This run uses the ASAP7 PDK with modified .lib files. The gates' delay, capacitance and power values were changed, so the results differ from those of the original ASAP7. The other PDK files (.lef, .gds, wire RC) are unchanged.

`src/rtl/evt_pkg.sv`:
```
// -----------------------------------------------------------------------------
// evt_pkg
//
// Purpose:
//   Shared definitions for the event indicator slice: the per-channel blink
//   FSM state encoding, small-sized defaults used when simulating, and a
//   helper that sizes the half-period timer.
//
// Contents:
//   evt_state_e    - IDLE=0, ON=1, OFF=2 (encoding 3 is unused)
//   HALF_SIM       - half-period used by simulation builds
//   BLINKS_SIM     - blink count used by simulation builds
//   timerWidth()   - bits needed to hold HALF-1, never less than 1
// -----------------------------------------------------------------------------
package evt_pkg;

  // Per-channel sequence state. The encoding is fixed so that waveform
  // viewers and any external decode agree on the numeric values.
  typedef enum logic [1:0] {
    IDLE = 2'd0,
    ON   = 2'd1,
    OFF  = 2'd2
  } evt_state_e;

  // Short timings so a whole blink sequence fits in a few dozen cycles.
  localparam int HALF_SIM   = 4;
  localparam int BLINKS_SIM = 2;

  // The timer counts HALF-1 down to 0, so $clog2(HALF) bits suffice.
  // HALF=1 would give zero bits, which is not a legal vector, so clamp to 1.
  function automatic int timerWidth(input int half);
    int w;
    w = $clog2(half);
    if (w < 1) begin
      w = 1;
    end
    return w;
  endfunction

endpackage

```
`src/rtl/evt_blink_ch.sv`:
```
// -----------------------------------------------------------------------------
// evt_blink_ch
//
// Purpose:
//   One indicator channel. A single-cycle event strobe starts a sequence of
//   BLINKS on-phases separated by off-phases, each HALF cycles long. The
//   sequence always ends on an ON phase. A strobe arriving mid-sequence
//   restarts the sequence from the beginning.
//
// Ports:
//   clk       in   system clock, rising edge
//   rst       in   asynchronous active-low reset
//   pulse     in   event strobe
//   led       out  LED drive, active-high, registered
//   busy      out  sequence in progress, registered
//   busy_nxt  out  next-state value of busy, so the parent can register an
//                  aggregate that lines up with busy in the same cycle
// -----------------------------------------------------------------------------
module evt_blink_ch
  import evt_pkg::*;
#(
  parameter int HALF   = 25_000_000,
  parameter int BLINKS = 3
) (
  input  logic clk,
  input  logic rst,
  input  logic pulse,
  output logic led,
  output logic busy,
  output logic busy_nxt
);

  localparam int TW = timerWidth(HALF);
  localparam int BW = $clog2(BLINKS + 1);

  localparam logic [TW-1:0] TIMER_LOAD = TW'(HALF - 1);
  localparam logic [BW-1:0] BLINK_LOAD = BW'(BLINKS - 1);

  evt_state_e      state_q, state_d;
  logic [TW-1:0]   timer_q, timer_d;
  logic [BW-1:0]   blink_q, blink_d;
  logic            led_q;
  logic            busy_q;

  // Next-state logic. A strobe wins over everything else, so a retrigger
  // in the same cycle that a phase would have ended still restarts cleanly.
  // The blink counter holds the number of ON phases still to come after the
  // current one; it is decremented when OFF hands back to ON, and the
  // sequence ends when an ON phase expires with the counter at zero.
  // The unused encoding 2'd3 falls into the default arm and behaves as IDLE.
  always_comb begin
    state_d = state_q;
    timer_d = timer_q;
    blink_d = blink_q;

    if (pulse) begin
      state_d = ON;
      timer_d = TIMER_LOAD;
      blink_d = BLINK_LOAD;
    end else begin
      case (state_q)
        ON: begin
          if (timer_q != '0) begin
            timer_d = timer_q - TW'(1);
          end else if (blink_q != '0) begin
            state_d = OFF;
            timer_d = TIMER_LOAD;
          end else begin
            state_d = IDLE;
            timer_d = '0;
            blink_d = '0;
          end
        end
        OFF: begin
          if (timer_q != '0) begin
            timer_d = timer_q - TW'(1);
          end else begin
            state_d = ON;
            timer_d = TIMER_LOAD;
            blink_d = blink_q - BW'(1);
          end
        end
        default: begin
          state_d = IDLE;
          timer_d = '0;
          blink_d = '0;
        end
      endcase
    end
  end

  assign busy_nxt = (state_d != IDLE);

  // State, timer, counter and the registered outputs. The outputs are
  // decoded from the next state so led/busy change in the same cycle the
  // state does, one cycle after the strobe is sampled.
  always_ff @(posedge clk or negedge rst) begin
    if (!rst) begin
      state_q <= IDLE;
      timer_q <= '0;
      blink_q <= '0;
      led_q   <= 1'b0;
      busy_q  <= 1'b0;
    end else begin
      state_q <= state_d;
      timer_q <= timer_d;
      blink_q <= blink_d;
      led_q   <= (state_d == ON);
      busy_q  <= busy_nxt;
    end
  end

  assign led  = led_q;
  assign busy = busy_q;

endmodule

```
`src/rtl/evt_indicator.sv`:
```
// -----------------------------------------------------------------------------
// evt_indicator
//
// Purpose:
//   Turns each conditioned button event (including the conditioned reset
//   event) into a visible LED blink sequence. Channels are fully independent:
//   no shared state, no arbitration.
//
// Ports:
//   clk       in   system clock, rising edge
//   rst       in   asynchronous active-low reset
//   pulse     in   [CH] event strobes, one per channel
//   led       out  [CH] LED drive, active-high, registered
//   busy      out  [CH] sequence in progress per channel, registered
//   any_busy  out  OR of busy, registered
// -----------------------------------------------------------------------------
module evt_indicator
  import evt_pkg::*;
#(
  parameter int CH     = 5,
  parameter int HALF   = 25_000_000,
  parameter int BLINKS = 3
) (
  input  logic          clk,
  input  logic          rst,
  input  logic [CH-1:0] pulse,
  output logic [CH-1:0] led,
  output logic [CH-1:0] busy,
  output logic          any_busy
);

  logic [CH-1:0] busy_nxt;
  logic          any_busy_q;

  // One self-contained blink channel per event line.
  for (genvar i = 0; i < CH; i++) begin : g_ch
    evt_blink_ch #(
      .HALF   (HALF),
      .BLINKS (BLINKS)
    ) u_ch (
      .clk      (clk),
      .rst      (rst),
      .pulse    (pulse[i]),
      .led      (led[i]),
      .busy     (busy[i]),
      .busy_nxt (busy_nxt[i])
    );
  end

  // Aggregate busy is built from the channels' next-state busy so that the
  // registered result is cycle-aligned with the per-channel busy flags
  // rather than trailing them by one cycle.
  always_ff @(posedge clk or negedge rst) begin
    if (!rst) begin
      any_busy_q <= 1'b0;
    end else begin
      any_busy_q <= |busy_nxt;
    end
  end

  assign any_busy = any_busy_q;

endmodule

```
`config.mk`:
```
export PLATFORM = asap7
export DESIGN_NAME = evt_indicator
export DESIGN_NICKNAME = d
export VERILOG_FILES = /design/src/rtl/evt_pkg.sv /design/src/rtl/evt_blink_ch.sv /design/src/rtl/evt_indicator.sv
export SDC_FILE = /design/constraint.sdc
export NUM_CORES = 1
export LEC_CHECK = 0
export BC_NLDM_LIB_FILES = /design/modified/asap7sc7p5t_AO_RVT_FF_nldm_211120.lib /design/modified/asap7sc7p5t_INVBUF_RVT_FF_nldm_220122.lib /design/modified/asap7sc7p5t_OA_RVT_FF_nldm_211120.lib /design/modified/asap7sc7p5t_SIMPLE_RVT_FF_nldm_211120.lib /design/modified/asap7sc7p5t_SEQ_RVT_FF_nldm_220123.lib
export CAP_MARGIN = 20
export CORE_ASPECT_RATIO = 2
export CORE_MARGIN = 1
export CORE_UTILIZATION = 60
export CORNER = BC
export CTS_BUF_LIST = BUFx8_ASAP7_75t_R BUFx16f_ASAP7_75t_R
export DETAILED_ROUTE_END_ITERATION = 8
export DONT_BUFFER_PORTS = 1
export GPL_TIMING_DRIVEN = 0
export PLACE_DENSITY = 0.86
export SETUP_SLACK_MARGIN = 30.0
export SLEW_MARGIN = 5
export SYNTH_ARGS = -nofsm -noshare
export SYNTH_HDL_FRONTEND = slang
export SYNTH_SLANG_ARGS = --single-unit
```
`constraint.sdc`:
```
# times in ps, capacitances in fF
create_clock -name clk -period 390 [get_ports clk]
set_clock_uncertainty 20 [all_clocks]
set_input_delay 19.5 -clock clk [delete_from_list [all_inputs] [get_ports clk]]
set_output_delay 19.5 -clock clk [all_outputs]
set_load 3 [all_outputs]
```
`asap7_excerpts/config.mk`:
```
# Excerpt of asap7/config.mk
# The design's config.mk overrides what is set with ?=.
export DONT_USE_CELLS          = *x1p*_ASAP7* *xp*_ASAP7*
export DONT_USE_CELLS          += SDF* ICG*
export IO_PLACER_H             ?= M4
export IO_PLACER_V             ?= M5
export PLACE_DENSITY ?= 0.60
export MIN_ROUTING_LAYER       ?= M2
export MIN_CLK_ROUTING_LAYER   ?= M4
export MAX_ROUTING_LAYER       ?= M7
```
`asap7_excerpts/tech.lef`:
```
# Excerpt of asap7/lef/asap7_tech_1x_201209.lef
LAYER M1
  TYPE ROUTING ;
  DIRECTION VERTICAL ;
  PITCH 0.036 ;
  WIDTH 0.018 ;
END M1
LAYER M2
  TYPE ROUTING ;
  DIRECTION HORIZONTAL ;
  WIDTH 0.018 ;
  PITCH 0.045 0.036 ;
END M2
LAYER M3
  TYPE ROUTING ;
  DIRECTION VERTICAL ;
  PITCH 0.036 ;
  WIDTH 0.018 ;
END M3
LAYER M4
  TYPE ROUTING ;
  DIRECTION HORIZONTAL ;
  PITCH 0.048 ;
  WIDTH 0.024 ;
END M4
LAYER M5
  TYPE ROUTING ;
  DIRECTION VERTICAL ;
  PITCH 0.048 ;
  WIDTH 0.024 ;
END M5
LAYER M6
  TYPE ROUTING ;
  DIRECTION HORIZONTAL ;
  PITCH 0.064 ;
  WIDTH 0.032 ;
END M6
LAYER M7
  TYPE ROUTING ;
  DIRECTION VERTICAL ;
  PITCH 0.064 ;
  WIDTH 0.032 ;
  TYPE ROUTING ;
  DIRECTION VERTICAL ;
END M7
# Excerpt of asap7/lef/asap7sc7p5t_28_R_1x_220121a.lef
SITE asap7sc7p5t
  CLASS CORE ;
  SIZE 0.054 BY 0.270 ;
END asap7sc7p5t
```
`asap7_excerpts/setRC.tcl`:
```
# Excerpt of asap7/setRC.tcl
# Resistance in kohm and capacitance in fF, per um of wire. Final timing uses extracted values instead.
set_layer_rc -layer M2 -resistance 4.62311E-02 -capacitance 1.84542E-01
set_layer_rc -layer M3 -resistance 3.63251E-02 -capacitance 1.53955E-01
set_layer_rc -layer M4 -resistance 2.03083E-02 -capacitance 1.89434E-01
set_layer_rc -layer M5 -resistance 1.93005E-02 -capacitance 1.71593E-01
set_layer_rc -layer M6 -resistance 1.18619E-02 -capacitance 1.76146E-01
set_layer_rc -layer M7 -resistance 1.25311E-02 -capacitance 1.47030E-01
set_wire_rc -signal -resistance 3.23151E-02 -capacitance 1.73323E-01
set_wire_rc -clock -resistance 5.13971E-02 -capacitance 1.44549E-01
```
`asap7_excerpts/modified/cells.lib`:
```
/* modified .lib (not the original values) */
/* An excerpt, not the whole library; the values are the modified ones that the flow read. Cells:
   for some kinds of gate, the type with the most total area after synthesis of the first run. It
   also covers part of the worst setup path after synthesis of the first run. Delay tables are given
   for some arcs of that path, cut to the rows and columns near its slews and loads. Of an arc's
   conditions, only those that set its delay on the path are kept. Further tables are examples, with
   their first few index points only. All files have the units and conditions of the first.
   Everything else is left out. */
/* /design/modified/asap7sc7p5t_AO_RVT_FF_nldm_211120.lib (modified) */
library (asap7sc7p5t_AO_RVT_FF_nldm_211120) {
  delay_model : table_lookup;
  capacitive_load_unit (1,ff);
  leakage_power_unit : "1pW";
  time_unit : "1ps";
  voltage_unit : "1V";
  nom_voltage : 0.77;
  lu_table_template (delay_template_7x7_x1) {
    variable_1 : input_net_transition;
    variable_2 : total_output_net_capacitance;
  }
  cell (AO21x1_ASAP7_75t_R) {
    area : 0.08748;
    leakage_power () {
      value : 157.469;
    }
    pin (Y) {
      direction : output;
      function : "(A1 * A2) + (B)";
      max_capacitance : 46.08;
    }
    pin (A1) {
      direction : input;
      capacitance : 0.669609;
    }
    pin (A2) {
      direction : input;
      capacitance : 0.684907;
    }
    pin (B) {
      direction : input;
      capacitance : 0.68522;
    }
  }
  cell (AO21x2_ASAP7_75t_R) {
    area : 0.10206;
    pin (Y) {
      direction : output;
      function : "(A1 * A2) + (B)";
      max_capacitance : 92.16;
      timing () {
        related_pin : "A1";
        timing_sense : positive_unate;
        timing_type : combinational;
        cell_rise (delay_template_7x7_x1) {
          index_1 ("10, 20, 40");
          index_2 ("5.76, 11.52");
          values ( \
            "32.1381, 43.33", \
            "34.5927, 45.7658", \
            "38.3858, 49.6417" \
          );
        }
      }
      timing () {
        related_pin : "B";
        timing_sense : positive_unate;
        timing_type : combinational;
        when : "(!A1 * A2)";
        cell_rise (delay_template_7x7_x1) {
          index_1 ("5, 10, 20");
          index_2 ("1.44, 2.88, 5.76");
          values ( \
            "16.6697, 19.8607, 25.5804", \
            "18.8885, 22.0769, 27.8004", \
            "22.5267, 25.7541, 31.4957" \
          );
        }
      }
    }
    pin (A1) {
      direction : input;
      capacitance : 0.669206;
    }
    pin (A2) {
      direction : input;
      capacitance : 0.686403;
    }
    pin (B) {
      direction : input;
      capacitance : 0.686676;
    }
  }
}
/* /design/modified/asap7sc7p5t_INVBUF_RVT_FF_nldm_220122.lib (modified) */
library (asap7sc7p5t_INVBUF_RVT_FF_nldm_211120) {
  lu_table_template (delay_template_7x7_x1) {
    variable_1 : input_net_transition;
    variable_2 : total_output_net_capacitance;
  }
  cell (BUFx2_ASAP7_75t_R) {
    area : 0.0729;
    leakage_power () {
      value : 106.114;
    }
    pin (Y) {
      direction : output;
      function : "A";
      max_capacitance : 92.16;
    }
    pin (A) {
      direction : input;
      capacitance : 0.507797;
    }
  }
  cell (BUFx3_ASAP7_75t_R) {
    area : 0.08748;
    pin (Y) {
      direction : output;
      function : "A";
      max_capacitance : 92.16;
      timing () {
        related_pin : "A";
        timing_sense : positive_unate;
        timing_type : combinational;
        cell_rise (delay_template_7x7_x1) {
          index_1 ("5, 10, 20, 40");
          index_2 ("2.88, 5.76");
          values ( \
            "13.6688, 16.6536", \
            "15.2209, 18.1943", \
            "18.0199, 21.0062", \
            "21.7624, 24.7823" \
          );
        }
      }
    }
    pin (A) {
      direction : input;
      capacitance : 0.610291;
    }
  }
  cell (BUFx6f_ASAP7_75t_R) {
    area : 0.1458;
    pin (Y) {
      direction : output;
      function : "A";
      max_capacitance : 184.32;
      timing () {
        related_pin : "A";
        timing_sense : positive_unate;
        timing_type : combinational;
        cell_rise (delay_template_7x7_x1) {
          index_1 ("20, 40, 80");
          index_2 ("5.76, 11.52");
          values ( \
            "17.5101, 20.5224", \
            "21.1368, 24.2247", \
            "25.8837, 29.0746" \
          );
        }
      }
    }
    pin (A) {
      direction : input;
      capacitance : 1.17318;
    }
  }
  cell (INVx1_ASAP7_75t_R) {
    area : 0.04374;
    leakage_power () {
      value : 37.1825;
    }
    pin (Y) {
      direction : output;
      function : "!A";
      max_capacitance : 46.08;
      timing () {
        related_pin : "A";
        timing_sense : negative_unate;
        timing_type : combinational;
        cell_rise (delay_template_7x7_x1) {
          index_1 ("5, 10, 20");
          index_2 ("0.72, 1.44, 2.88");
          values ( \
            "5.97175, 8.24243, 12.6888", \
            "7.67116, 10.176, 14.6023", \
            "10.0762, 13.4033, 18.6462" \
          );
        }
      }
    }
    pin (A) {
      direction : input;
      capacitance : 0.492276;
    }
  }
}
/* /design/modified/asap7sc7p5t_OA_RVT_FF_nldm_211120.lib (modified) */
library (asap7sc7p5t_OA_RVT_FF_nldm_211120) {
  lu_table_template (delay_template_7x7_x1) {
    variable_1 : input_net_transition;
    variable_2 : total_output_net_capacitance;
  }
  cell (OA21x2_ASAP7_75t_R) {
    area : 0.10206;
    leakage_power () {
      value : 138.52;
    }
    pin (Y) {
      direction : output;
      function : "(A1 * B) + (A2 * B)";
      max_capacitance : 92.16;
      timing () {
        related_pin : "A1";
        timing_sense : positive_unate;
        timing_type : combinational;
        cell_rise (delay_template_7x7_x1) {
          index_1 ("5, 10");
          index_2 ("1.44, 2.88, 5.76");
          values ( \
            "17.0425, 19.8, 24.5232", \
            "18.635, 21.3931, 26.1127" \
          );
        }
      }
    }
    pin (A1) {
      direction : input;
      capacitance : 0.643091;
    }
    pin (A2) {
      direction : input;
      capacitance : 0.67443;
    }
    pin (B) {
      direction : input;
      capacitance : 0.661774;
    }
  }
}
/* /design/modified/asap7sc7p5t_SIMPLE_RVT_FF_nldm_211120.lib (modified) */
library (asap7sc7p5t_SIMPLE_RVT_FF_nldm_250407) {
  lu_table_template (delay_template_7x7) {
    variable_1 : input_net_transition;
    variable_2 : total_output_net_capacitance;
  }
  power_lut_template (power_template_7x7) {
    variable_1 : input_transition_time;
    variable_2 : total_output_net_capacitance;
  }
  cell (AND3x1_ASAP7_75t_R) {
    area : 0.08748;
    cell_leakage_power : 78.0236;
    leakage_power () {
      value : 78.0236;
    }
    pin (Y) {
      direction : output;
      function : "(A * B * C)";
      max_capacitance : 46.08;
      internal_power () {
        related_pin : "C";
        rise_power (power_template_7x7) {
          index_1 ("5, 10, 20");
          index_2 ("0.72, 1.44");
          values ( \
            "0.470762, 0.483547", \
            "0.456881, 0.469528", \
            "0.444002, 0.452275" \
          );
        }
      }
    }
    pin (A) {
      direction : input;
      capacitance : 0.470392;
    }
    pin (B) {
      direction : input;
      capacitance : 0.440962;
    }
    pin (C) {
      direction : input;
      capacitance : 0.4647;
    }
  }
  cell (AND5x2_ASAP7_75t_R) {
    area : 0.2916;
    pin (Y) {
      direction : output;
      function : "(A * B * C * D * E)";
      max_capacitance : 368.64;
      timing () {
        related_pin : "A";
        timing_sense : positive_unate;
        timing_type : combinational;
        cell_rise (delay_template_7x7) {
          index_1 ("40, 80");
          index_2 ("5.76, 11.52");
          values ( \
            "36.2612, 45.3681", \
            "41.1659, 50.2497" \
          );
        }
      }
    }
    pin (A) {
      direction : input;
      capacitance : 0.782374;
    }
    pin (B) {
      direction : input;
      capacitance : 0.747792;
    }
    pin (C) {
      direction : input;
      capacitance : 0.770681;
    }
    pin (D) {
      direction : input;
      capacitance : 0.746705;
    }
    pin (E) {
      direction : input;
      capacitance : 0.738266;
    }
  }
  cell (NAND2x1_ASAP7_75t_R) {
    area : 0.08748;
    cell_leakage_power : 83.9762;
    leakage_power () {
      value : 83.9762;
    }
    pin (Y) {
      direction : output;
      function : "(!A) + (!B)";
      max_capacitance : 46.08;
      timing () {
        related_pin : "A";
        timing_sense : negative_unate;
        timing_type : combinational;
        cell_rise (delay_template_7x7) {
          index_1 ("5, 10");
          index_2 ("0.72, 1.44, 2.88");
          values ( \
            "13.6487, 17.1727, 24.0228", \
            "16.5334, 20.0784, 26.9752" \
          );
        }
      }
    }
    pin (A) {
      direction : input;
      capacitance : 1.07898;
    }
    pin (B) {
      direction : input;
      capacitance : 1.08055;
    }
  }
  cell (NOR2x1_ASAP7_75t_R) {
    area : 0.08748;
    cell_leakage_power : 54.5888;
    leakage_power () {
      value : 54.5888;
    }
    pin (Y) {
      direction : output;
      function : "(!A * !B)";
      max_capacitance : 46.08;
      timing () {
        related_pin : "A";
        timing_sense : negative_unate;
        timing_type : combinational;
        cell_rise (delay_template_7x7) {
          index_1 ("5, 10");
          index_2 ("0.72, 1.44");
          values ( \
            "7.07036, 9.03887", \
            "8.34035, 10.3717" \
          );
        }
      }
    }
    pin (A) {
      direction : input;
      capacitance : 0.926024;
    }
    pin (B) {
      direction : input;
      capacitance : 0.938561;
    }
  }
  cell (OR2x2_ASAP7_75t_R) {
    area : 0.08748;
    cell_leakage_power : 116.411;
    leakage_power () {
      value : 116.411;
    }
    pin (Y) {
      direction : output;
      function : "(A) + (B)";
      max_capacitance : 92.16;
      timing () {
        related_pin : "A";
        timing_sense : positive_unate;
        timing_type : combinational;
        cell_rise (delay_template_7x7) {
          index_1 ("5, 10");
          index_2 ("1.44, 2.88");
          values ( \
            "15.2836, 17.8037", \
            "16.9535, 19.4672" \
          );
        }
      }
    }
    pin (A) {
      direction : input;
      capacitance : 0.442072;
    }
    pin (B) {
      direction : input;
      capacitance : 0.440472;
    }
  }
  cell (TIEHIx1_ASAP7_75t_R) {
    area : 0.04374;
    cell_leakage_power : 0.977276;
    leakage_power () {
      value : 0.977276;
    }
    pin (H) {
      direction : output;
      function : "1";
    }
  }
  cell (XNOR2x2_ASAP7_75t_R) {
    area : 0.16038;
    cell_leakage_power : 158.996;
    leakage_power () {
      value : 158.996;
    }
    pin (Y) {
      direction : output;
      function : "(A * B) + (!A * !B)";
      max_capacitance : 92.16;
      timing () {
        related_pin : "A";
        timing_sense : non_unate;
        timing_type : combinational;
        cell_rise (delay_template_7x7) {
          index_1 ("5, 10, 20");
          index_2 ("1.44, 2.88, 5.76");
          values ( \
            "35.4574, 39.3346, 46.2957", \
            "37.4331, 41.3196, 48.2736", \
            "40.8911, 44.7726, 51.7446" \
          );
        }
      }
      internal_power () {
        related_pin : "B";
        rise_power (power_template_7x7) {
          index_1 ("5, 10");
          index_2 ("1.44, 2.88");
          values ( \
            "0.98657, 1.00214", \
            "0.977145, 0.991783" \
          );
        }
      }
    }
    pin (A) {
      direction : input;
      capacitance : 0.974016;
    }
    pin (B) {
      direction : input;
      capacitance : 0.912906;
    }
  }
}
/* /design/modified/asap7sc7p5t_SEQ_RVT_FF_nldm_220123.lib (modified) */
library (asap7sc7p5t_SEQ_RVT_FF_nldm_220123) {
  lu_table_template (delay_template_7x7) {
    variable_1 : input_net_transition;
    variable_2 : total_output_net_capacitance;
  }
  power_lut_template (passive_power_template_7x1) {
    variable_1 : input_transition_time;
  }
  cell (DFFASRHQNx1_ASAP7_75t_R) {
    area : 0.37908;
    leakage_power () {
      value : 293.633;
    }
    pin (QN) {
      direction : output;
      function : "IQN";
      max_capacitance : 46.08;
      timing () {
        related_pin : "CLK";
        timing_sense : non_unate;
        timing_type : rising_edge;
        cell_rise (delay_template_7x7) {
          index_1 ("5, 10");
          index_2 ("1.44, 2.88, 5.76, 11.52");
          values ( \
            "67.1898, 76.867, 92.9324, 120.261", \
            "69.7217, 79.4034, 95.4656, 122.856" \
          );
        }
      }
    }
    pin (CLK) {
      direction : input;
      capacitance : 0.508184;
      internal_power () {
        when : "(!D * !RESETN * !SETN * !QN)";
        rise_power (passive_power_template_7x1) {
          index_1 ("5, 10");
          values ( \
            "0.270945, 0.267025" \
          );
        }
      }
    }
    pin (D) {
      direction : input;
      capacitance : 0.629663;
    }
    pin (RESETN) {
      direction : input;
      capacitance : 0.810938;
    }
    pin (SETN) {
      direction : input;
      capacitance : 1.1761;
    }
    ff (IQN,IQNN) {
      clear : "!SETN";
      clocked_on : "CLK";
      next_state : "!D";
      preset : "!RESETN";
    }
  }
}
```
(results with the modified .lib)
---- After elaboration in Yosys (flattened, before gate mapping) ----
Index checks and enable logic that the tools add are counted.
storage, ports and cells
  flip-flop bits (word level) ............. 156
  output and inout port bits .............. 11
operators by class
  $add $sub $neg .......................... 10
  equal/unequal tests ..................... 30
  multiplexer cells ....................... 75
  reductions and logical operators ........ 21
operators by type and width
  cell                     number
  $mux W25                 20
  $pmux W25 S2             5
  $reduce_bool A25 Y1      5
  $sub A25 B1 Y25 const B  5
  $mux W2                  40
  $ne A3 B3 Y1 const B     15
  $pmux W2 S2              10
  $eq A2 B1 Y1 const B     10
  $reduce_bool A2 Y1       10
  $reduce_and A3 Y1        5
  $eq A2 B2 Y1 const B     5
  $sub A2 B1 Y2 const B    5
  $reduce_or A5 Y1         1

---- Longest topological paths before layout ----
Gate-level depths: netlist of the first run.
  word-level depth ........................ 7
  gate-level depth with buffers ........... 7

---- Modules after synthesis ----
A second synthesis of the first run with hierarchy kept.
unflattened totals
  cells, all modules ...................... 743
  area, all modules ....................... 122.793 um^2
modules (own cells, without submodules)
  module                           times used  cells an instance  area an instance (um^2)  sequential area each (um^2)
  evt_blink_ch (g_ch[1].u_ch ...)  3           147                24.436                   11.372
  evt_blink_ch (g_ch[4].u_ch)      1           153                24.436                   11.372
  evt_blink_ch (g_ch[0].u_ch)      1           144                24.378                   11.372
  evt_indicator                    1           5                  0.671                    0.379

---- Least setup slack after synthesis of the first run ----
OpenSTA, ideal clock, no wires.
  path kind ............................... reg-to-reg
  start ................................... register g_ch[2].u_ch.timer_q[0]
  end ..................................... register g_ch[2].u_ch.timer_q[11]
  setup time .............................. 24.7 ps
  arrival time ............................ 265.5 ps
  required time ........................... 345.3 ps
  path slack .............................. 79.8 ps
  stages on the path, launching flop included .. 8
  buffers on the path ..................... 2
  period minus slack after synthesis ...... 310.2 ps
  path through ............................ DFFASRHQNx1 > AND5x2 > AND4x1 > BUFx3 > AND5x2 > AO21x2 > BUFx6f > AO21x2
between the ends
  word-level cells in the longest chain between the ends .. 4
  elaborated cells on any way between the ends .. 6
  classes of those cells .................. add/sub: 1; mux: 4; reduce/logical: 1
RTL lines
  item                                                           RTL line                                source
  start: declaration                                             evt_blink_ch.sv:40                      logic [TW-1:0] timer_q, timer_d;
  start signal: assignment                                       evt_blink_ch.sv:106                     timer_q <= timer_d;
  $sub A25 B1 Y25 / $reduce_bool A25 Y1 (equally long branches)  -
  $mux W25, on equally long branches                             evt_blink_ch.sv:75, evt_blink_ch.sv:63
  $pmux W25 S2 *                                                 evt_blink_ch.sv:61                      case (state_q)
  $mux W25 *                                                     evt_blink_ch.sv:56                      if (pulse) begin
  net g_ch[2].u_ch.timer_d[11]                                   evt_blink_ch.sv:40
Mark *: on every way through the listed nets, which the timed path passes. The rest lies on a longest branch.
A chain may end at the register's enable or synchronous reset.

---- Worst setup path after layout of the first run ----
  start ................................... register g_ch[2].u_ch.timer_q[1]
  end ..................................... register g_ch[2].u_ch.timer_q[18]
Same word-level chain as after synthesis.

---- Use of the excerpt's cells after synthesis of the first run ----
cells by type
  cell type         number  area of all instances (um^2)
  DFFASRHQNx1       151     57.241
  XNOR2x2           80      12.830
  AND3x1            68      5.949
  AO21x1            61      5.336
  AO21x2            33      3.368
  OA21x2            30      3.062
  NOR2x1            33      2.887
  BUFx2             22      1.604
  NAND2x1           15      1.312
  OR2x2             15      1.312
  AND5x2            4       1.166
  INVx1             25      1.094
  BUFx6f            5       0.729
  BUFx3             7       0.612
  TIEHIx1           1       0.044
  other types (19)  202     21.724
  total             752     120.270

---- Cell delays on the worst setup path before layout of the first run ----
OpenSTA, ideal clock, no wires.
launch
  path kind ............................... reg-to-reg
  clock arrival at the launching flip-flop .. 0.0 ps
arcs
  cell type    arc        edge in and out  input slew (ps)  fanout  output load (fF)  arc delay (ps)
  DFFASRHQNx1  CLK -> QN  rise -> rise     0.0              5       4.21              81.7
  AND5x2       A -> Y     rise -> rise     58.1             5       3.45              34.8
  AND4x1       B -> Y     rise -> rise     18.3             1       0.61              22.2
  BUFx3        A -> Y     rise -> rise     10.4             8       3.91              16.4
  AND5x2       C -> Y     rise -> rise     11.5             8       6.55              36.6
  AO21x2       A1 -> Y    rise -> rise     27.3             8       5.91              36.3
  BUFx6f       A -> Y     rise -> rise     30.6             10      6.79              20.0
  AO21x2       B -> Y     rise -> rise     11.2             1       0.63              17.5
at the end point
  arrival time ............................ 265.5 ps
  required time ........................... 345.3 ps
  path slack .............................. 79.8 ps

(results with the modified .lib)
==> out/summary.txt, run 1 <==
Outcome: finished with violations
Failing checks: negative hold slack
Clock power frac: 63.6%
Worst path required time: 402 ps
Worst slew pin tran: 190 ps
CTS tree: done
Endpoints failing hold: 2
Vias in the first global route: 7,389
Achievable Freq: 2970 MHz
Seq/Total Area, Yosys: 47.6%
Wire length per cell: 1.76 um
M3 Wirelength: 1.20 mm
Port Buffers: 0
Mean Syn Cell Area: 0.160 um2
Final setup violating endpoints: 0
TNS Setup: 0 ps
Final Max Slew Viols: 0
CP Class: flop to flop
CTS Buf Count: 17
Final GP Congestion: 0.551
H-tree depth: 4
Rel. slew slack: 40.7%
Sw power: 0.307 mW
Root Driver: BUFx8
Post CTS Setup Buffer Count: 0
Dpl hpwl: 1.36 mm
Cell Rows: 73
Power Density: 8490 nW/um2
Power, Total: 1.20 mW
Post-Syn Instances: 752
Worst-path clk slew: 10 ps
Worst vdd ir: 5.78 mV
Cts hold-fix bufs: 38
M4 WL: 119 um
Largest net degree at the start of global routing: 152
Worst hold margin: -0.375 ps
Sw Ratio: 25.6%
Internal: 0.891 mW
Final min period: 336 ps
TritonCTS Sinks: 151
Chip width: 12.0 um
Starting Density: 61.4%
Gate power share: 5.5%
RSZ-0062 raised after global routing: false
Placed Area: 131 um2
Worst setup SP type: flop
Final #Nets: 967
Die Ht: 22.0 um
Vias: 7,706
CP Data Arrival Time: 349 ps
Min-Delay Path Class: input port to asynchronous set/reset pin
Gr usage total: 9.48%
CP Capture Type: flop
Number of max-cap violations: 0
Share of power burned in registers: 30.9%
Core ar.: 196 um2
Inserted Diodes: 0
DRC Markers: 0
ANT nets after route: 0
Post-Route WL: 1.97 mm
I/O pin count: 18
Netlist cell types: 34
Final Cycle Share: 86.3%
DIE AREA: 265 um2
Layout area overhead: 17.3%
First-pass DRT Iterations: 4
Via/cell ratio: 6.89
Synth Register Bits: 151
Worst skew pair latency: 61 ps
Clk buf depth: 2
Pleak: 108 nW
Highest net fanout along the worst path: 10
Synth Cell Area: 120 um2
Ys Warns: 1
Commonest non-fill, non-tap cells in the layout: DFFASRHQNx1, TIEHIx1, XNOR2x2, AND3x1, AO21x1
First-pass GRT wire length: 3.36 mm
Cell area after layout: 141 um2
M2 wire length: 618 um
Total grt overflow: 0
Share of layout cells above drive strength 1: 33.7%
Iter 0 DRT Violations: 156
==> flip-flops by register name (all words and copies together), names as in the netlist <==
register,flops
g_ch.u_ch.timer_q,125
g_ch.u_ch.blink_q,10
g_ch.u_ch.led,3
g_ch.u_ch.state_q,7
any_busy,1
g_ch.u_ch.busy,5
==> power groups by stage <==
stage	sequential, mW	clock [mW]	combinational [mW]
floorplan	0.376	0	0.0410
global placement	0.377	0	0.0436
detailed placement	0.377	0	0.0439
CTS	0.370	0.767	0.0647
global route	0.371	0.784	0.0696
finish	0.370	0.762	0.0659
==> critical path, stage by stage, from the launching register on <==
cell         delay [ps]
DFFASRHQNx1          86
AND5x2               37
AND4x1               24
BUFx3                18
AND5x2               39
AO21x2               40
BUFx6f               22
AO21x2               20
==> synth_stat cells <==
master	number	area share [%]
AO221x1	3	0.36
NOR3x1	4	0.53
OA21x2	30	2.5
AND4x2	1	0.097
AO21x2	33	2.8
OAI21x1	12	1.2
AND2x2	52	3.8
XNOR2x2	80	11
INVx1	25	0.91
DFFASRHQNx1	151	48
INVx2	2	0.097
NAND2x1	15	1.1
AND3x1	68	4.9
NOR2x1	33	2.4
TIEHIx1	1	0.036
AO21x1	61	4.4
AOI22x1	1	0.12
OR2x2	15	1.1
BUFx6f	5	0.61
AND5x1	15	1.5
OA211x2	1	0.097
AO32x1	2	0.19
NAND2x2	1	0.12
BUFx3	7	0.51
OAI22x1	1	0.12
BUFx2	22	1.3
AOI21x1	30	2.9
AOI211x1	6	0.87
BUFx4f	1	0.097
AND4x1	55	4.7
AND5x2	4	0.97
OR4x1	3	0.25
XOR2x2	4	0.53
OR3x1	8	0.58
==> cells by family after synthesis <==
logic type      count (synthesis)  synth area share (%)
other cells                     1                0.0364
buf+inv                        62                  3.55
flops                         151                  47.6
xor+xnor                       84                  11.2
simple gates                  274                  22.0
compound gates                180                  15.6
==> worst paths after layout <==
check / startpoint / end / slack, ps / cells past startpoint
setup / recovery: g_ch[2].u_ch.timer_q[1]$_DFF_PN0_ / g_ch[2].u_ch.timer_q[18]$_DFF_PN0_ / 54 / 7
hold / removal: rst / g_ch[1].u_ch.blink_q[1]$_DFFE_PN0P_ / -0.4 / 6
setup reg to reg: g_ch[2].u_ch.timer_q[1]$_DFF_PN0_ / g_ch[2].u_ch.timer_q[18]$_DFF_PN0_ / 54 / 7
hold reg to reg: g_ch[4].u_ch.timer_q[7]$_DFF_PN0_ / g_ch[4].u_ch.timer_q[7]$_DFF_PN0_ / 57 / 2
max in group asynchronous: rst / g_ch[2].u_ch.timer_q[18]$_DFF_PN0_ / 284 / 6
min in group clk: pulse[1] / g_ch[1].u_ch.state_q[1]$_DFF_PN0_ / 8 / 7
==> per-layer routing <==
layer,part of all wire [%],GRT usage [%],up-vias
M7,0,0,-
M4,6.0,2.15,27
M3,61,23.5,358
M6,0,0,0
M1,-,-,2923
M2,31,17.5,4398
M5,1.6,2.41,0
==> per-stage QoR <==
step	instances	setup WS, ps	util, %
global route	1119	47.0	72.1
floorplan	902	79.8	-
detailed placement	1048	59.3	66.9
global placement	1048	60.8	66.9
CTS	1118	54.7	72.0
finish	1119	53.6	72.1
==> area by class of cell <==
class                      instances  area (um2)
tie                              151        6.60
fill                             920        54.7
sequential                       151        57.2
clock buffer                      17        5.31
inverter                          27        1.21
tap                              146        4.26
multi-input combinational        538        58.7
clock inverter                    15        1.68
timing repair buffer              39        3.05
buffer                            35        3.06
No activity file was read; power rests on OpenSTA's default activity.
==> inputs of run 2 (changes only) <==
--- a/config.mk
+++ b/config.mk
@@ -15,7 +15,7 @@
 export DETAILED_ROUTE_END_ITERATION = 8
 export DONT_BUFFER_PORTS = 1
 export GPL_TIMING_DRIVEN = 0
-export PLACE_DENSITY = 0.86
+export PLACE_DENSITY = 0.8
 export SETUP_SLACK_MARGIN = 30.0
 export SLEW_MARGIN = 5
 export SYNTH_ARGS = -nofsm -noshare
(results with the modified .lib)
==> run 2 against run 1 <==
Against the previous run:
- worst hold slack improved by 3.5 ps
- global-route usage decreased by 0.21 points
- register-to-register slack about the same
- worst setup slack got worse by 1.1 ps
- via count decreased by 2.6%
- clock-buffer cell count unchanged
- sequential share of layout area about the same
- wire length decreased by 1.1%
- critical path type unchanged
- flip-flop and latch count unchanged
- the run now ends clean
- core utilization about the same
==> out/summary.txt, run 2 (synthesized netlist as in run 1, its figures left out) <==
Outcome: complete, no violations
Final Cycle Share: 86.5% (+0.28 points)
CP Capture Type: flop
Inserted Diodes: 0 (unchanged)
Internal: 0.892 mW (about the same)
Cts hold-fix bufs: 37 (-2.6%)
Pleak: 108 nW (+0.30%)
Largest net degree at the start of global routing: 152 (unchanged)
Worst setup SP type: flop
Post-Route WL: 1.95 mm (-1.1%)
Worst skew pair latency: 59 ps (-2 ps)
Top reg by flops: g_ch.u_ch.timer_q
Final GP Congestion: 0.545 (-1.1%)
H-tree depth: 4 (unchanged)
Total grt overflow: 0 (unchanged)
Chip width: 12.0 um (unchanged)
Gr usage total: 9.27% (-0.21 points)
CTS Buf Count: 17 (unchanged)
Achievable Freq: 2960 MHz (-0.32%)
RSZ-0062 raised after global routing: false
CP Data Arrival Time: 349 ps (about the same)
Rel. slew slack: 49.3% (+8.6 points)
Final #Nets: 967 (unchanged)
Min-Delay Path Class: input port to asynchronous set/reset pin
Layout area overhead: 17.4% (about the same)
Share of power burned in registers: 30.9% (about the same)
DRC Markers: 0 (unchanged)
CTS tree: done
Post CTS Setup Buffer Count: 0 (unchanged)
Worst-path clk slew: 10 ps (about the same)
CP Class: flop to flop
Final min period: 338 ps (+1.08 ps)
Worst vdd ir: 7.34 mV (+27%)
Vias in the first global route: 7,295 (-1.3%)
TNS Setup: 0 ps (unchanged)
TritonCTS Sinks: 151 (unchanged)
DIE AREA: 265 um2 (unchanged)
Worst path required time: 402 ps (about the same)
Number of max-cap violations: 0 (unchanged)
First-pass GRT wire length: 3.26 mm (-3.0%)
Starting Density: 61.4% (unchanged)
Power Density: 8490 nW/um2 (about the same)
Port Buffers: 0 (unchanged)
Core ar.: 196 um2 (unchanged)
Cell Rows: 73 (unchanged)
Largest regs: g_ch.u_ch.timer_q (125), g_ch.u_ch.blink_q (10), g_ch.u_ch.state_q (7)
Dpl hpwl: 1.35 mm (-0.40%)
Endpoints failing hold: 0 (-2)
Share of layout cells above drive strength 1: 33.7% (unchanged)
Via/cell ratio: 6.71 (-2.6%)
Worst hold margin: 3.08 ps (+3.45 ps)
Sw power: 0.307 mW (-0.20%)
First-pass DRT Iterations: 3 (-1)
Commonest non-fill, non-tap cells in the layout: DFFASRHQNx1, TIEHIx1, XNOR2x2, AND3x1, AO21x1
Clk buf depth: 2 (unchanged)
Gate power share: 5.6% (about the same)
Iter 0 DRT Violations: 190 (+22%)
Fill count: 983 (+6.8%)
Wire length per cell: 1.74 um (-1.1%)
Highest net fanout along the worst path: 10 (unchanged)
Worst slew pin tran: 162 ps (-27.5 ps)
Sw Ratio: 25.6% (-0.046 points)
Final Max Slew Viols: 0 (unchanged)
Die Ht: 22.0 um (unchanged)
Final setup violating endpoints: 0 (unchanged)
Clock power frac: 63.5% (about the same)
I/O pin count: 18 (unchanged)
Root Driver: BUFx8
ANT nets after route: 0 (unchanged)
Vias: 7,504 (-2.6%)
Largest register FFs: 125 (unchanged)
## run 2: through the flow
| stage | cells | setup slack (ps) | total power, mW | utilization [%] | cell area, um2 |
|---|---|---|---|---|---|
| detailed placement | 1048 | 62.1 | 0.421 | 66.9 | 131 |
| CTS | 1117 | 54.6 | 1.20 | 71.9 | 141 |
| global placement | 1048 | 60.3 | 0.421 | 66.9 | 131 |
| global route | 1119 | 47.1 | 1.23 | 72.1 | 141 |
| floorplan | 902 | 79.8 | 0.417 | - | 127 |
| finish | 1119 | 52.5 | 1.20 | 72.1 | 141 |
## run 2: area by class of cell
type	count	area (um2)	share of cell area (%)
Buffer	35	3.06	2.17
Clock buffer	17	5.31	3.76
Clock inverter	15	1.49	1.05
Inverter	27	1.21	0.857
Multi-Input combinational cell	538	58.7	41.6
Sequential cell	151	57.2	40.5
Tap cell	146	4.26	3.02
Tie cell	151	6.60	4.68
Timing Repair Buffer	39	3.30	2.33
## run 2: per-layer routing
layer  wire (um)  share of wire [%]  track usage [%]  vias to the layer above
M1             -                  -                -                     2923
M5            28                1.4             2.22                        0
M3          1180                 61             22.6                      256
M7             0                  0                0                        -
M2           638                 33             17.2                     4298
M4            99                5.1             2.48                       27
M6             0                  0                0                        0
## run 2: power groups by stage
stage / registers [mW] / clock network [mW] / logic, mW
2_1_floorplan: 0.376 / 0 / 0.0410
3_3_place_gp: 0.377 / 0 / 0.0437
3_5_place_dp: 0.377 / 0 / 0.0438
4_1_cts: 0.370 / 0.767 / 0.0647
5_1_grt: 0.370 / 0.787 / 0.0710
6_report: 0.370 / 0.761 / 0.0671
## run 2: worst paths after layout
| path | startpoint | endpoint | slack [ps] | cells past startpoint |
|---|---|---|---|---|
| worst max register to register | g_ch[2].u_ch.timer_q[0]$_DFF_PN0_ | g_ch[2].u_ch.timer_q[13]$_DFF_PN0_ | 52 | 7 |
| worst max-delay path | g_ch[2].u_ch.timer_q[0]$_DFF_PN0_ | g_ch[2].u_ch.timer_q[13]$_DFF_PN0_ | 52 | 7 |
| max in group asynchronous | rst | g_ch[3].u_ch.timer_q[5]$_DFF_PN0_ | 237 | 8 |
| min in group clk | pulse[3] | g_ch[3].u_ch.blink_q[1]$_DFFE_PN0P_ | 4 | 5 |
| worst min-delay path | rst | g_ch[1].u_ch.timer_q[7]$_DFF_PN0_ | 3 | 7 |
| worst min register to register | g_ch[4].u_ch.timer_q[7]$_DFF_PN0_ | g_ch[4].u_ch.timer_q[7]$_DFF_PN0_ | 57 | 2 |
## run 2: worst max-delay path, cell delays in order (launching register included)
cell and delay (ps):
DFFASRHQNx1 89, AND5x2 37, AND4x1 23, BUFx3 18
AND5x2 39, AO21x2 39, BUFx6f 21, AO21x2 20
==> inputs of run 3 (changes only) <==
--- a/config.mk
+++ b/config.mk
@@ -9,13 +9,14 @@
 export CAP_MARGIN = 20
 export CORE_ASPECT_RATIO = 2
 export CORE_MARGIN = 1
-export CORE_UTILIZATION = 60
+export CORE_UTILIZATION = 45
 export CORNER = BC
 export CTS_BUF_LIST = BUFx8_ASAP7_75t_R BUFx16f_ASAP7_75t_R
+export CTS_CLUSTER_SIZE = 8
 export DETAILED_ROUTE_END_ITERATION = 8
 export DONT_BUFFER_PORTS = 1
 export GPL_TIMING_DRIVEN = 0
-export PLACE_DENSITY = 0.8
+export PLACE_DENSITY = 0.64
 export SETUP_SLACK_MARGIN = 30.0
 export SLEW_MARGIN = 5
 export SYNTH_ARGS = -nofsm -noshare
(results with the modified .lib)
==> run 3 against run 2 <==
Against the previous run:
- clock power shrank 2%
- combinational power is 0.6% higher
- flip-flop and latch count did not move
- register-to-register slack worse by 2 ps
- critical endpoint is now g_ch[2].u_ch.timer_q[14]$_DFF_PN0_
==> out/summary.txt, run 3 (synthesized netlist as in run 1, its figures left out) <==
Worst hold margin: 2.22 ps (-0.859 ps)
Final min period: 340 ps (+2.44 ps)
Worst slew pin tran: 151 ps (-11.1 ps)
Final Cycle Share: 87.2% (+0.63 points)
Inserted Diodes: 0 (unchanged)
Vias: 7,577 (+0.97%)
ANT nets after route: 0 (unchanged)
Post CTS Setup Buffer Count: 0 (unchanged)
Gate power share: 5.7% (about the same)
Worst vdd ir: 4.50 mV (-39%)
Share of layout cells above drive strength 1: 33.5% (-0.17 points)
Power, Total: 1.19 mW (-1.0%)
Worst setup SP type: flop
M4 WL: 101 um (+2.0%)
Core ar.: 264 um2 (+35%)
Largest regs: g_ch.u_ch.timer_q (125), g_ch.u_ch.blink_q (10), g_ch.u_ch.state_q (7)
Largest register FFs: 125 (unchanged)
Worst skew pair latency: 63 ps (+4 ps)
Total grt overflow: 0 (unchanged)
Sw power: 0.300 mW (-2.1%)
Number of max-cap violations: 0 (unchanged)
Pleak: 108 nW (-0.15%)
Rel. slew slack: 52.8% (+3.5 points)
Endpoints failing hold: 0 (unchanged)
First-pass GRT wire length: 3.44 mm (+5.5%)
Root Driver: BUFx8
Final GP Congestion: 0.538 (-1.2%)
M2 wire length: 694 um (+8.8%)
Worst-path clk slew: 11 ps (about the same)
Final #Nets: 969 (+0.21%)
Final setup violating endpoints: 0 (unchanged)
Gr usage total: 7.77% (-1.5 points)
Highest net fanout along the worst path: 10 (unchanged)
Dpl hpwl: 1.43 mm (+6.1%)
Worst path required time: 403 ps (about the same)
Share of power burned in registers: 31.2% (+0.3 points)
M3 Wirelength: 1.24 mm (+4.6%)
Achievable Freq: 2940 MHz (-0.72%)
TNS Setup: 0 ps (unchanged)
RSZ-0062 raised after global routing: false
Via/cell ratio: 6.63 (-1.1%)
Final Max Slew Viols: 0 (unchanged)
CTS tree: done
I/O pin count: 18 (unchanged)
CP Data Arrival Time: 353 ps (+4 ps)
Largest net degree at the start of global routing: 152 (unchanged)
Cell Rows: 85 (+16%)
CTS Buf Count: 17 (unchanged)
First-pass DRT Iterations: 4 (+1)
Chip width: 13.6 um (+13%)
Top reg by flops: g_ch.u_ch.timer_q
DRC Markers: 0 (unchanged)
Power Density: 8380 nW/um2 (-1.2%)
Clk buf depth: 2 (unchanged)
Die Ht: 25.1 um (+14%)
Port Buffers: 0 (unchanged)
CP Capture Type: flop
Post-Route WL: 2.07 mm (+6.0%)
Layout area overhead: 17.6%
Clock power frac: 63.1% (-0.4 points)
Commonest non-fill, non-tap cells in the layout: DFFASRHQNx1, TIEHIx1, XNOR2x2, AND3x1, AO21x1
DIE AREA: 341 um2 (+29%)
Wire length per cell: 1.81 um (+3.9%)
Min-Delay Path Class: input port to flop
Vias in the first global route: 7,360 (+0.89%)
Internal: 0.886 mW (-0.63%)
Outcome: complete, no violations
CP Class: flop to flop
Starting Density: 45.6% (-16 points)
Sw Ratio: 25.3% (-0.29 points)
Iter 0 DRT Violations: 141 (-26%)
H-tree depth: 4 (unchanged)
TritonCTS Sinks: 151 (unchanged)
run 3: power groups by stage:
| stage | clock (mW) | sequential [mW] | combinational [mW] |
|---|---|---|---|
| floorplan | 0 | 0.376 | 0.0410 |
| global placement | 0 | 0.377 | 0.0439 |
| detailed placement | 0 | 0.377 | 0.0440 |
| CTS | 0.757 | 0.370 | 0.0653 |
| global route | 0.777 | 0.370 | 0.0715 |
| finish | 0.749 | 0.370 | 0.0675 |
run 3: timing repair:
item | 4_1_cts | 5_1_grt
hold buffers | 39 | 1
endpoints found under the hold margin | 282 | 23
setup endpoints to repair | 0 | 0
run 3: worst paths after layout:
| check | from | to | slack (ps) | cells past startpoint |
|---|---|---|---|---|
| hold / removal | pulse[2] | g_ch[2].u_ch.state_q[1]$_DFF_PN0_ | 2 | 7 |
| min in group asynchronous | rst | g_ch[2].u_ch.timer_q[24]$_DFF_PN0_ | 2 | 7 |
| hold reg to reg | g_ch[4].u_ch.timer_q[7]$_DFF_PN0_ | g_ch[4].u_ch.timer_q[7]$_DFF_PN0_ | 58 | 2 |
| setup / recovery | g_ch[2].u_ch.timer_q[0]$_DFF_PN0_ | g_ch[2].u_ch.timer_q[14]$_DFF_PN0_ | 50 | 7 |
| max in group asynchronous | rst | g_ch[1].u_ch.blink_q[1]$_DFFE_PN0P_ | 232 | 8 |
| setup reg to reg | g_ch[2].u_ch.timer_q[0]$_DFF_PN0_ | g_ch[2].u_ch.timer_q[14]$_DFF_PN0_ | 50 | 7 |
run 3: critical path, cell delays in order (launching register included):
cell and delay, ps:
DFFASRHQNx1 89, AND5x2 37, AND4x1 23, BUFx3 18, AND5x2 39, AO21x2 39
BUFx6f 21, AO21x2 19
run 3: per-layer routing:
metal  track usage (%)  part of all wire [%]
M2                14.4                    34
M3                18.6                    60
M4                2.10                   4.9
M5                2.13                   1.6
M6                   0                     0
M7                   0                     0
run 3: area by class of cell:
cell class	instances	area (um2)
Clock buffer	17	5.31
Timing Repair Buffer	41	3.44
Fill cell	1410	122
Tie cell	151	6.60
Tap cell	170	4.96
Sequential cell	151	57.2
Multi-Input combinational cell	538	58.7
Buffer	35	3.06
Inverter	27	1.21
Clock inverter	12	0.948
run 3: metrics by stage:
step / instances / instance area, um2 / setup slack [ps] / utilization, %
floorplan: 902 / 127 / 79.8 / -
global placement: 1072 / 132 / 60.7 / 49.9
detailed placement: 1072 / 132 / 59.7 / 49.9
CTS: 1140 / 141 / 53.5 / 53.4
global route: 1142 / 141 / 38.6 / 53.6
finish: 1142 / 141 / 50.0 / 53.6
